`src/rtl/mult_pkg.sv`:
```
// Shared types and constants for the 4-bit dot-product block.
package mult_pkg;

   localparam int unsigned LEN_DEF   = 4;
   localparam int unsigned ACC_W_DEF = 10;
   localparam int unsigned PROD_W    = 8;

   typedef enum logic {
      ACCUM = 1'b0,
      DONE  = 1'b1
   } state_t;

endpackage

```
`src/rtl/mult4_comb.sv`:
```
// Purely combinational 4x4 unsigned multiplier producing an 8-bit product.
module mult4_comb
   import mult_pkg::*;
(
   input  logic [3:0]        i_a,
   input  logic [3:0]        i_b,
   output logic [PROD_W-1:0] o_p
);

   always_comb begin
      o_p = {4'b0000, i_a} * {4'b0000, i_b};
   end

endmodule

```
`src/rtl/dot_product_4bit.sv`:
```
// Accumulates LEN unsigned 4x4 products with valid/ready handshakes on both sides;
// the sum is presented in DONE until the consumer accepts it.
module dot_product_4bit
   import mult_pkg::*;
#(
   parameter int unsigned LEN   = LEN_DEF,
   parameter int unsigned ACC_W = ACC_W_DEF
)(
   input  logic             clk,
   input  logic             rst,
   input  logic             clear,
   input  logic             in_valid,
   output logic             in_ready,
   input  logic [3:0]       in_a,
   input  logic [3:0]       in_b,
   output logic             out_valid,
   input  logic             out_ready,
   output logic [ACC_W-1:0] out_sum
);

   localparam int unsigned      CNT_W    = (LEN > 1) ? $clog2(LEN) : 1;
   localparam logic [CNT_W-1:0] CNT_LAST = CNT_W'(LEN - 1);

   state_t             r_state;
   state_t             w_next;
   logic [ACC_W-1:0]   r_acc;
   logic [CNT_W-1:0]   r_cnt;
   logic [PROD_W-1:0]  w_prod;
   logic               w_in_acc;
   logic               w_out_acc;
   logic               w_last;

   mult4_comb u_mult (
      .i_a (in_a),
      .i_b (in_b),
      .o_p (w_prod)
   );

   assign w_in_acc  = in_valid  & in_ready;
   assign w_out_acc = out_valid & out_ready;
   assign w_last    = (r_cnt == CNT_LAST);

   always_ff @(posedge clk) begin
      if (rst) begin
         r_state <= ACCUM;
      end else begin
         r_state <= w_next;
      end
   end

   // clear overrides any handshake completing in the same cycle
   always_comb begin
      w_next = r_state;
      if (clear) begin
         w_next = ACCUM;
      end else begin
         case (r_state)
            ACCUM:   if (w_in_acc && w_last) w_next = DONE;
            DONE:    if (w_out_acc)          w_next = ACCUM;
            default: w_next = ACCUM;
         endcase
      end
   end

   always_comb begin
      in_ready  = (r_state == ACCUM);
      out_valid = (r_state == DONE);
      out_sum   = (r_state == DONE) ? r_acc : '0;
   end

   always_ff @(posedge clk) begin
      if (rst || clear) begin
         r_acc <= '0;
         r_cnt <= '0;
      end else if (w_in_acc) begin
         r_acc <= r_acc + {{(ACC_W - PROD_W){1'b0}}, w_prod};
         r_cnt <= w_last ? '0 : r_cnt + 1'b1;
      end else if (w_out_acc) begin
         r_acc <= '0;
      end
   end

endmodule

```
`config.mk`:
```
export PLATFORM = asap7
export DESIGN_NAME = dot_product_4bit
export DESIGN_NICKNAME = d
export VERILOG_FILES = /design/src/rtl/mult_pkg.sv /design/src/rtl/mult4_comb.sv /design/src/rtl/dot_product_4bit.sv
export SDC_FILE = /design/constraint.sdc
export NUM_CORES = 1
export LEC_CHECK = 0
export BUFFER_PORTS_ARGS = -buffer_cell BUFx3_ASAP7_75t_R
export CAP_MARGIN = 15
export CORE_MARGIN = 1.5
export CORE_UTILIZATION = 51
export CORNER = BC
export DETAILED_ROUTE_END_ITERATION = 12
export GPL_ROUTABILITY_DRIVEN = 1
export PLACE_DENSITY = 0.78
export SYNTH_ARGS = -nofsm -noshare
export SYNTH_HDL_FRONTEND = slang
export SYNTH_SLANG_ARGS = --single-unit
```
`constraint.sdc`:
```
# times in ps, capacitances in fF
create_clock -name clk -period 450 [get_ports clk]
set_input_delay 112.5 -clock clk [delete_from_list [all_inputs] [get_ports clk]]
set_output_delay 112.5 -clock clk [all_outputs]
set_load 0.5 [all_outputs]
```
* Word-level counts from Yosys, hierarchy flattened
Cells that the tools add are included.
** Word-level totals
- Memories :: 0
- Input port bits :: 13
- Bits in latches :: 0
- Word-level logic and storage cells :: 21
- Output and inout port bits :: 12
- Register bits after elaboration :: 13
- Bits in writable memories :: 0
- Memory bits (read-only) :: 0
** Cells by class
- Bitwise gates (word level) :: 3
- Mux-type cells :: 7
- Equality and inequality tests :: 1
- Order comparisons :: 0
- Reduce and logical (&&, ||, !) cells :: 4
- Divide/modulo/power cells :: 0
- Shift-type cells :: 0
- Add/subtract/negate cells :: 2
- Multiply operators :: 1
** Operator list (number)
- two-way mux 10 bit :: 3
- adder 10 x 8 -> 10 bit :: 1
- multiplier 4 x 4 -> 8 bit :: 1
- adder 2 x 1 -> 2 bit, second input constant :: 1
- bitwise AND 1 bit :: 2
- == test 2 bit, second input constant :: 1
- two-way mux 1 bit :: 2
- two-way mux 2 bit :: 1
- one-hot mux 1 bit (2 select lines) :: 1
- nonzero test 2 bit :: 1
- OR reduction 2 bit :: 1
- logical AND 1 bit :: 1
- logical OR 1 bit :: 1
- inverter 1 bit :: 1

* Longest topological paths before layout
Gate-level depths: netlist of the first run.
- Word-level depth :: 5
- Mapped depth :: 15
- Gate-level depth less buffers :: 15

* By module
Synthesis of the first run repeated with hierarchy kept, for this count alone.
** Unflattened totals
- Cell total of the unflattened synthesis :: 221
- Area, all modules :: 25.617 sq um
** By module, submodules not included
- dot_product_4bit :: times used 1, area an instance 17.088 sq um, cells each 145
- mult4_comb :: times used 1, area an instance 8.529 sq um, cells each 76

* Worst setup path before layout of the first run
Ideal clock, no wire load.
- Path kind :: in2reg
- Start :: in in_a[2]
- End :: reg r_acc[8]
- Stages :: 14
- Path buffers :: 0
- Setup slack :: -4.9 ps
- Data required time :: 435.1 ps
- Arrival :: 440.0 ps
- Library setup time :: 14.9 ps
- Cell sequence :: AND2x2 XNOR2x2 XNOR2x2 FAx1 INVx1 FAx1 INVx1 FAx1 MAJx2 MAJx2 MAJx2 OR5x1 OA211x2 AOI21x1
** On the way
- Word-level cells in the longest chain between the ends :: 3
** Ends and longest elaborated chain
- start, declared :: RTL line dot_product_4bit.sv:14 : input logic [3:0] in_a,
- multiplier 4 x 4 -> 8 bit :: RTL line mult4_comb.sv:11 : o_p = {4'b0000, i_a} * {4'b0000, i_b};
- adder 10 x 8 -> 10 bit :: RTL line dot_product_4bit.sv:76 : r_acc <= r_acc + {{(ACC_W - PROD_W){1'b0}}, w_prod};
- two-way mux 10 bit :: RTL line dot_product_4bit.sv:75 : end else if (w_in_acc) begin
- end signal, assigned :: RTL line dot_product_4bit.sv:76
- end, declared :: RTL line dot_product_4bit.sv:26 : logic [ACC_W-1:0] r_acc;
No other way between the ends.
A chain may end at the register's enable or synchronous reset.

* Final worst setup path of the first run
- Start :: in in_b[2]
- End :: reg r_acc[8]
** On the way
- Word-level cells in the longest chain between the ends :: 3
** Ends and longest elaborated chain
- start, declared :: RTL line dot_product_4bit.sv:15 : input logic [3:0] in_b,
- multiplier 4 x 4 -> 8 bit :: RTL line mult4_comb.sv:11
- adder 10 x 8 -> 10 bit :: RTL line dot_product_4bit.sv:76
- two-way mux 10 bit :: RTL line dot_product_4bit.sv:75
No other way between the ends.

==> flow_summary.toml, run 1 <==
[clock_network]
cts_buffers = 3
clockRootBuffer = "BUFx2"
hold_buffers = 0
h-tree-depth = 1
cts_tree = "built"
path_clk_slew_ps = 18
clock_path_buffers = 2
clk_latency_ps = 31
clkSinkCount = 13

[run]
drv_cap = 0

[drt]
wl_m3_um = 177
detail_route.wl_per_cell_um = 1.399
vias = 1481
dr_wl_m4_um = 27
firstDrtPassIters = 4
wl_um = 354
wl_m2_um = 135
drtIter0Drc = 20
drc = 0
viasPerCell = 5.854
ant_nets = 0

[sta]
fin_crit_sh_pct = 97.77
fmax_ghz = 2.273
maxSlewViolCount = 0
setup_viol = 0
tightestPinTransition_ps = 134.1
clock_skew_ps = 2.337
hold_viol = 0
max_slew_margin_pct = 58.10
min_period_ps = 440.0
hold_ws_ps = 46.20
tns_ps = 0

[setup_path]
slowest_delay_ps = 59
rr_endpoint = "r_acc[8]"
crit_arrival_ps = 461
startpoint = "in_b[2]"
cp-start-kind = "input port"
critPathMaxFanout = 5
cp_data_required_time_ps = 471
worstSetupPathType = "input port to flip-flop"
crit_slowest_cell = "FAx1"
r2r_slack_ps = 128
cp-end-kind = "flip-flop"
cp_cell_sequence = "BUFx12f > AND2x4 > XNOR2x2 > XNOR2x2 > FAx1 > INVx1 > FAx1 > INVx1 > FAx1 > MAJx2 > MAJx2 > MAJx2 > OR5x1 > OA211x2 > AOI21x1"
reg2reg_depth = 12
r2r_start = "r_acc[2]"

[synthesis]
synth.yosys.seq_area_share_pct = 19.26
yosysUniqueCellTypes = 30
syn_area_um2 = 19.68
avgSynthCellArea_um2 = 0.1193
syn_nets = 187
synth_cells = 165
ys_warn_count = 1
yosys_register_bits = 13

[grt]
grt.overflow.total = 0
grt_pass1_vias = 1464
grt_pass1_wl_um = 613
grt_max_degree = 22
grt_usage_pct = 5.225

[pwr]
power.total_mw = 0.1576
power_density_nw_per_um2 = 6232
seqPwrFrac_pct = 30.7
p_int_mw = 0.1062
p_leak_nw = 18.52
pwr-share-clk_pct = 16.9
ir_drop_v = 0.001956
switching_share_pct = 32.61
power.share.combinational_pct = 52.4
switchingPower_mw = 0.05138

[finish]
drive_gt1_share_pct = 50.24
syn_to_final_growth_pct = 28.44
diodes = 0
instances_no_fill = 253
final_nets = 232

[placed_design]
place.gp.congestion = 0.4881
place_hpwl_um = 306.2
port_buffers = 24
dp.cells = 245

[floorplanning]
die_w_um = 9.212
die-area_um2 = 84.86
die_h_um = 9.212
start_util_pct = 53.83
row_count = 22
core_um2 = 36.57
ioPinCount = 25

[worst_hold_path]
min_to = "r_cnt[1]"
min_from = "r_cnt[1]"
holdPathStages = 2
hold_class = "flip-flop to flip-flop"

[status]
outcome = "complete, no violations"
[layer usage]
| metal | GRT usage (%) | part of all wire [%] |
|---|---|---|
| M2 | 11.67 | 38 |
| M3 | 10.50 | 50 |
| M4 | 0.9920 | 7.6 |
| M5 | 2.105 | 3.7 |
| M6 | 0 | 0 |
| M7 | 0 | 0 |
[worst max path at each step]
| stage | endpoint | slack, ps | depth (start not counted) |
|---|---|---|---|
| after global placement | r_acc[8] | -18 | 15 |
| after CTS | r_acc[8] | 8 | 15 |
| after floorplan | r_acc[8] | -3 | 14 |
| after global routing | r_acc[8] | -2 | 15 |
| after detailed placement | r_acc[8] | -27 | 15 |
| final | r_acc[8] | 10 | 15 |
[cells by family after synthesis]
family / synth area share [%]
AO/OA/AOI/OAI: 16.07
XOR/XNOR: 13.85
adder cells (fa/ha/maj): 13.33
buffers and inverters: 6.148
flip-flops: 19.26
AND/OR/NAND/NOR: 31.33
[power groups by stage]
| stage | sequential (mW) | clock [mW] | combinational, mW |
|---|---|---|---|
| 2_1_floorplan | 0.0497 | 0 | 0.0623 |
| 3_3_place_gp | 0.0500 | 0 | 0.0773 |
| 3_5_place_dp | 0.0501 | 0 | 0.0785 |
| 4_1_cts | 0.0484 | 0.0265 | 0.0786 |
| 5_1_grt | 0.0485 | 0.0277 | 0.0858 |
| 6_report | 0.0484 | 0.0266 | 0.0825 |
[critical path, delay by kind of cell]
kind	cells	cell delay, ps
AO/OA/AOI/OAI	2	37
XOR/XNOR	2	47
buffers and inverters	3	39
adder cells (fa/ha/maj)	6	177
AND/OR/NAND/NOR	2	45
[synthesized netlist by cell type]
cell / number / area, µm²
AND2x2: 21 / 1.837
INVx1: 21 / 0.9185
NOR2x1: 18 / 1.575
DFFHQNx1: 13 / 3.791
XNOR2x2: 12 / 1.925
NAND2x1: 11 / 0.9623
FAx1: 9 / 1.837
AND3x1: 7 / 0.6124
MAJx2: 6 / 0.7873
AO21x1: 5 / 0.4374
AO32x1: 5 / 0.5832
XOR2x2: 5 / 0.8019
BUFx2: 4 / 0.2916
OAI21x1: 4 / 0.4666
OA211x2: 3 / 0.3499
OA21x2: 3 / 0.3062
OR3x1: 3 / 0.2624
AOI21x1: 2 / 0.2333
OAI22x1: 2 / 0.2916
AND2x4: 1 / 0.1458
AND4x2: 1 / 0.1166
AO221x1: 1 / 0.1458
AOI211x1: 1 / 0.1750
OA222x2: 1 / 0.1750
OR2x2: 1 / 0.08748
OR3x2: 1 / 0.1021
OR3x4: 1 / 0.1312
OR4x1: 1 / 0.1021
OR4x2: 1 / 0.1166
OR5x1: 1 / 0.1166
[through the flow]
| step | utilization (%) | setup slack (ps) | area, µm² |
|---|---|---|---|
| CTS | 66.91 | 7.703 | 24.47 |
| detailed placement | 66.11 | -27.06 | 24.17 |
| global placement | 66.11 | -17.71 | 24.17 |
| finish | 69.14 | 10.02 | 25.28 |
| floorplan | - | -3.459 | 19.68 |
| global route | 69.14 | -1.613 | 25.28 |
[registers in the layout (all words and copies together), names as in the netlist]
signal	flops
out_valid	1
r_acc	10
r_cnt	2
[cell type report]
type | count | area, µm²
fill | 205 | 11.28
multi-input combinational | 127 | 14.80
clock buffer | 4 | 0.2916
inverter | 21 | 0.9185
sequential | 13 | 3.791
tap | 44 | 1.283
timing repair buffer | 44 | 4.199
[cells in the final DEF, fill, tap and decap left out, types with 2 or more instances in the layout]
| master | n |
|---|---|
| INVx1 | 21 |
| OAI21x1 | 4 |
| FAx1 | 9 |
| AO21x1 | 5 |
| XOR2x2 | 5 |
| AND2x2 | 19 |
| NOR2x1 | 18 |
| AO32x1 | 5 |
| AOI21x1 | 2 |
| AND2x4 | 3 |
| DFFHQNx1 | 13 |
| OAI22x1 | 2 |
| XNOR2x2 | 12 |
| BUFx3 | 40 |
| OA21x2 | 3 |
| OR3x1 | 3 |
| BUFx6f | 3 |
| NAND2x1 | 11 |
| BUFx2 | 4 |
| AND3x1 | 7 |
| MAJx2 | 6 |
| OA211x2 | 3 |
[repair_timing]
| item | 4_1_cts | 5_1_grt |
|---|---|---|
| setup buffers | 0 | 4 |
| endpoints found under the setup margin | 0 | 1 |
| gates resized for setup | 0 | 11 |
(Power assumes the default switching activity.)
==> inputs of run 2 (changes only) <==
Settings changed: SETUP_SLACK_MARGIN set to 30.0.
==> run 2 against run 1 <==
Effect of this change:
- cell count rose by 0.79%
- sequential share of layout area shrank 0.22 points
- combinational power is 2% higher
- power up 0.86%
- clock skew down 0.090 ps
- core utilization increased by 1.0 points
- sequential cell count stayed put
- critical endpoint unchanged
- largest cell class unchanged
- largest power group unchanged
- highest routed layer unchanged
==> flow_summary.toml, run 2 (synthesis gave the netlist of run 1 again) <==
[sta]
tns_ps = 0
hold_ws_ps = 45.85
rsz0062_at_grt = "true"
fin_crit_sh_pct = 92.79
hold_viol = 0
tightestPinTransition_ps = 133.2
setup_viol = 0
maxSlewViolCount = 0
min_period_ps = 417.5
max_slew_margin_pct = 58.39
clock_skew_ps = 2.247
fmax_ghz = 2.395

[floorplanning]
start_util_pct = 53.83
ioPinCount = 25
die-area_um2 = 84.86
die_h_um = 9.212
core_um2 = 36.57
die_w_um = 9.212
row_count = 22

[drt]
dr_wl_m4_um = 27
viasPerCell = 5.855
wl_m3_um = 179
detail_route.wl_per_cell_um = 1.396
drtIter0Drc = 20
ant_nets = 0
vias = 1493
wl_um = 356
drc = 0
firstDrtPassIters = 2
wl_m2_um = 136

[finish]
instances_no_fill = 255
diodes = 0
fin_util_pct = 70.18
top_register = "r_acc"
layout_commonest_cell = "BUFx3"
fill_cells = 200
largest_reg_flops = 10
final_nets = 234
drive_gt1_share_pct = 51.18
syn_to_final_growth_pct = 30.37
final_cell_mix = "41 x BUFx3, 21 x INVx1, 19 x AND2x2"

[placed_design]
dp.cells = 245
place_hpwl_um = 306.2
port_buffers = 24
place.gp.congestion = 0.4881

[clock_network]
clock_path_buffers = 2
path_clk_slew_ps = 18
clockRootBuffer = "BUFx2"
clk_latency_ps = 31
cts_tree = "built"
clkSinkCount = 13
cts_buffers = 3
h-tree-depth = 1

[worst_hold_path]
hold_class = "flip-flop to flip-flop"

[setup_path]
crit_slowest_cell = "FAx1"
worstSetupPathType = "input port to flip-flop"
cp_data_required_time_ps = 471
cp_cell_sequence = "BUFx6f > AND2x4 > XNOR2x2 > XNOR2x2 > FAx1 > INVx1 > FAx1 > INVx1 > FAx1 > MAJx2 > MAJx2 > MAJx2 > OR5x1 > OA211x2 > AOI21x1"
critPathMaxFanout = 3
cp-start-kind = "input port"
critPathTopFamily = "adder cells"
cp-end-kind = "flip-flop"
crit_buf_inv = 3
slowest_delay_ps = 40
crit_arrival_ps = 438

[pwr]
power.total_mw = 0.1589
power.share.combinational_pct = 52.9
pwr-share-clk_pct = 16.7
switching_share_pct = 32.58
switchingPower_mw = 0.05177
seqPwrFrac_pct = 30.5
p_int_mw = 0.1071
ir_drop_v = 0.001998
power_density_nw_per_um2 = 6193
p_leak_nw = 19.04

[run]
drv_cap = 0

[grt]
grt_usage_pct = 5.308
grt.overflow.total = 0
grt_pass1_wl_um = 621
grt_max_degree = 22
grt_pass1_vias = 1489

[status]
outcome = "complete, no violations"
[run 2: cell types whose count changed in the layout (fill, tap and decap cells not counted)]
cell     previous run  this run
BUFx12f             1         2
BUFx3              40        41
NAND2x2             0         1
BUFx4f              0         1
BUFx6f              3         2
NAND2x1            11        10
[run 2: worst min-delay path: cells and delay by family (launching register included)]
family          cells  cell delay [ps]
flops               1               40
simple gates        1               12
compound gates      1                7
[run 2: what timing repair did]
item / CTS / global route
pin swaps: 15 / 12
hold buffers: 0 / 0
gates resized for setup: 14 / 0
setup endpoints to repair: 1 / 1
setup buffers: 4 / 2
cloned: 0 / 0
[run 2: metrics by stage]
step | setup WS (ps) | area [µm²]
3_5_place_dp | -27.06 | 24.17
6_report | 32.46 | 25.66
5_1_grt | 23.09 | 25.66
4_1_cts | 23.89 | 25.49
3_3_place_gp | -17.71 | 24.17
2_1_floorplan | -3.459 | 19.68
[run 2: metal layers]
| metal | vias up | track usage [%] | part of all wire [%] |
|---|---|---|---|
| M1 | 619 | - | - |
| M2 | 782 | 11.59 | 38 |
| M3 | 81 | 11.07 | 50 |
| M4 | 11 | 0.8503 | 7.6 |
| M5 | 0 | 2.056 | 3.7 |
| M6 | 0 | 0 | 0 |
| M7 | - | 0 | 0 |
[run 2: layout make-up]
class / count / area [µm²] / share of cell area, %
clock buffers: 4 / 0.2916 / 1.136
flip-flops and latches: 13 / 3.791 / 14.77
multi-input cells: 127 / 14.86 / 57.90
inverters: 21 / 0.9185 / 3.580
repair buffers: 46 / 4.520 / 17.61
well taps: 44 / 1.283 / 5.000
[run 2: power by group through the flow]
| stage | clock network [mW] | registers (mW) | logic [mW] |
|---|---|---|---|
| 2_1_floorplan | 0 | 0.0497 | 0.0623 |
| 3_3_place_gp | 0 | 0.0500 | 0.0773 |
| 3_5_place_dp | 0 | 0.0501 | 0.0785 |
| 4_1_cts | 0.0265 | 0.0484 | 0.0819 |
| 5_1_grt | 0.0277 | 0.0485 | 0.0872 |
| 6_report | 0.0265 | 0.0484 | 0.0840 |
[run 2: worst paths after layout]
| check | startpoint | to | slack, ps | depth (start not counted) |
|---|---|---|---|---|
| worst max-delay path | in_b[1] | r_acc[8] | 32 | 15 |
| worst min-delay path | r_cnt[1] | r_cnt[1] | 46 | 2 |
| worst max register to register | r_acc[2] | r_acc[8] | 141 | 12 |
| worst min register to register | r_cnt[1] | r_cnt[1] | 46 | 2 |
==> inputs of run 3 (changes only) <==
--- a/config.mk
+++ b/config.mk
@@ -12,2 +12,3 @@
 export CORNER = BC
+export CTS_CLUSTER_SIZE = 12
 export DETAILED_ROUTE_END_ITERATION = 12
==> constraint.sdc (replaced) <==
# times in ps, capacitances in fF
create_clock -name clk -period 450 [get_ports clk]
set_input_delay 0 -clock clk [delete_from_list [all_inputs] [get_ports clk]]
set_output_delay 0 -clock clk [all_outputs]
set_load 0.5 [all_outputs]
==> run 3 against run 2 <==
Effect of this change:
- critical path depth is the same
- maximum frequency is 24% higher
- combinational power decreased by 15%
- clock skew down 0.42 ps
- worst setup slack gained 80 ps
- critical endpoint unchanged
- sequential power about the same
- die area stayed put
- wire length is 7.6% lower
- sequential share of layout area grew 1.5 points
- critical path type unchanged
==> flow_summary.toml, run 3 (synthesis gave the netlist of run 1 again) <==
[status]
outcome = "complete, no violations"

[grt]
grt_pass1_vias = 1389
grt.overflow.total = 0
grt_pass1_wl_um = 595
grt_usage_pct = 5.087
grt_max_degree = 22

[clock_network]
clk_latency_ps = 31
hold_buffers = 3
path_clk_slew_ps = 18
cts_setup_buffers = 0
clkSinkCount = 13
h-tree-depth = 1
cts_resized = 0
clock_path_buffers = 2
cts_buffers = 3
clockRootBuffer = "BUFx2"
cts_tree = "built"

[pwr]
power.share.combinational_pct = 48.7
ir_drop_v = 0.001613
p_leak_nw = 16.32
p_int_mw = 0.09698
pwr-share-clk_pct = 18.2
switchingPower_mw = 0.04912
switching_share_pct = 33.62
seqPwrFrac_pct = 33.1
power_density_nw_per_um2 = 6275

[finish]
fill_cells = 209
largest_reg_flops = 10
multi_input_area_um2 = 14.68
instances_no_fill = 236
final_nets = 215
layout_commonest_cell = "BUFx3"
drive_gt1_share_pct = 45.83
diodes = 0
top_register = "r_acc"
regArea_um2 = 3.791
syn_to_final_growth_pct = 18.30
fin_util_pct = 63.68
final_cell_mix = "24 x BUFx3, 21 x INVx1, 21 x AND2x2"

[worst_hold_path]
hold_class = "input port to flip-flop"
min_from = "clear"

[drt]
detail_route.wl_per_cell_um = 1.394
drc = 0
wl_um = 329
viasPerCell = 5.907
ant_nets = 0
drtIter0Drc = 56
vias = 1394
firstDrtPassIters = 2

[placed_design]
place_hpwl_um = 283.4
dp.cells = 229
place.gp.congestion = 0.4920
port_buffers = 24

[floorplanning]
ioPinCount = 25
die-area_um2 = 84.86
die_h_um = 9.212
core_um2 = 36.57
row_count = 22
die_w_um = 9.212
start_util_pct = 53.83

[sta]
min_period_ps = 337.1
max_slew_margin_pct = 57.65
tightestPinTransition_ps = 135.5
rsz0062_at_grt = "false"
fin_crit_sh_pct = 74.91
hold_viol = 0
fmax_ghz = 2.967
setup_viol = 0
clock_skew_ps = 1.830
maxSlewViolCount = 0
tns_ps = 0

[setup_path]
crit_slowest_cell = "FAx1"
r2r_start = "r_acc[2]"
cp_cell_sequence = "BUFx3 > AND2x2 > XNOR2x2 > XNOR2x2 > FAx1 > INVx1 > FAx1 > INVx1 > FAx1 > MAJx2 > MAJx2 > MAJx2 > OR5x1 > OA211x2 > AOI21x1"
cp_data_required_time_ps = 471
slowest_delay_ps = 57
critPathMaxFanout = 6
startpoint = "in_a[2]"
cp-end-kind = "flip-flop"
crit_arrival_ps = 358
worstSetupPathType = "input port to flip-flop"
cp-start-kind = "input port"
r2r_slack_ps = 129

[run]
drv_cap = 0
==> run 3: cell types whose count changed in the layout (fill, tap and decap cells not counted) <==
cell,before,now
BUFx12f,2,0
BUFx2,4,7
BUFx3,41,24
AND2x4,3,1
AND2x2,19,21
NAND2x1,10,11
BUFx4f,1,0
BUFx6f,2,0
NAND2x2,1,0
==> run 3: stage by stage <==
stage,power [mW],cell area (µm²),setup slack [ps],hold slack [ps]
after detailed placement,0.1208,22.77,78.15,21.85
after global routing,0.1510,23.28,99.35,6.914
after CTS,0.1466,23.28,113.0,4.996
after floorplan,0.1120,19.68,107.6,9.095
final,0.1461,23.28,112.9,5.360
after global placement,0.1201,22.77,84.35,21.62
==> run 3: routing by layer <==
metal | track usage (%) | wire, µm | share of wire [%]
M2 | 11.99 | 135 | 41
M3 | 9.663 | 155 | 47
M4 | 0.9920 | 27 | 8.2
M5 | 2.056 | 10 | 3.0
M6 | 0 | 0 | 0
M7 | 0 | 0 | 0
==> run 3: path summary, 6_finish.rpt <==
check,to,cells past startpoint
worst max register to register,r_acc[8],12
worst max-delay path,r_acc[8],15
worst min-delay path,r_cnt[1],3
worst min register to register,r_cnt[1],2
==> run 3: worst max-delay path: cells and delay by family <==
kind | cells | cell delay [ps]
AO/OA/AOI/OAI | 2 | 35
XOR/XNOR | 2 | 47
adder cells (fa/ha/maj) | 6 | 179
buffers and inverters | 3 | 43
AND/OR/NAND/NOR | 2 | 52
==> run 3: final cells by class <==
cell class	count	area share (%)
clock buffer	4	1.252
inverter	21	3.945
multi-input combinational	127	63.06
sequential	13	16.28
tap	44	5.510
timing repair buffer	27	9.956
==> run 3: power by group through the flow <==
| stage | clock network (mW) | logic [mW] | registers, mW |
|---|---|---|---|
| floorplan | 0 | 0.0624 | 0.0497 |
| global placement | 0 | 0.0700 | 0.0500 |
| detailed placement | 0 | 0.0707 | 0.0501 |
| CTS | 0.0268 | 0.0714 | 0.0484 |
| global route | 0.0280 | 0.0744 | 0.0485 |
| finish | 0.0265 | 0.0712 | 0.0484 |
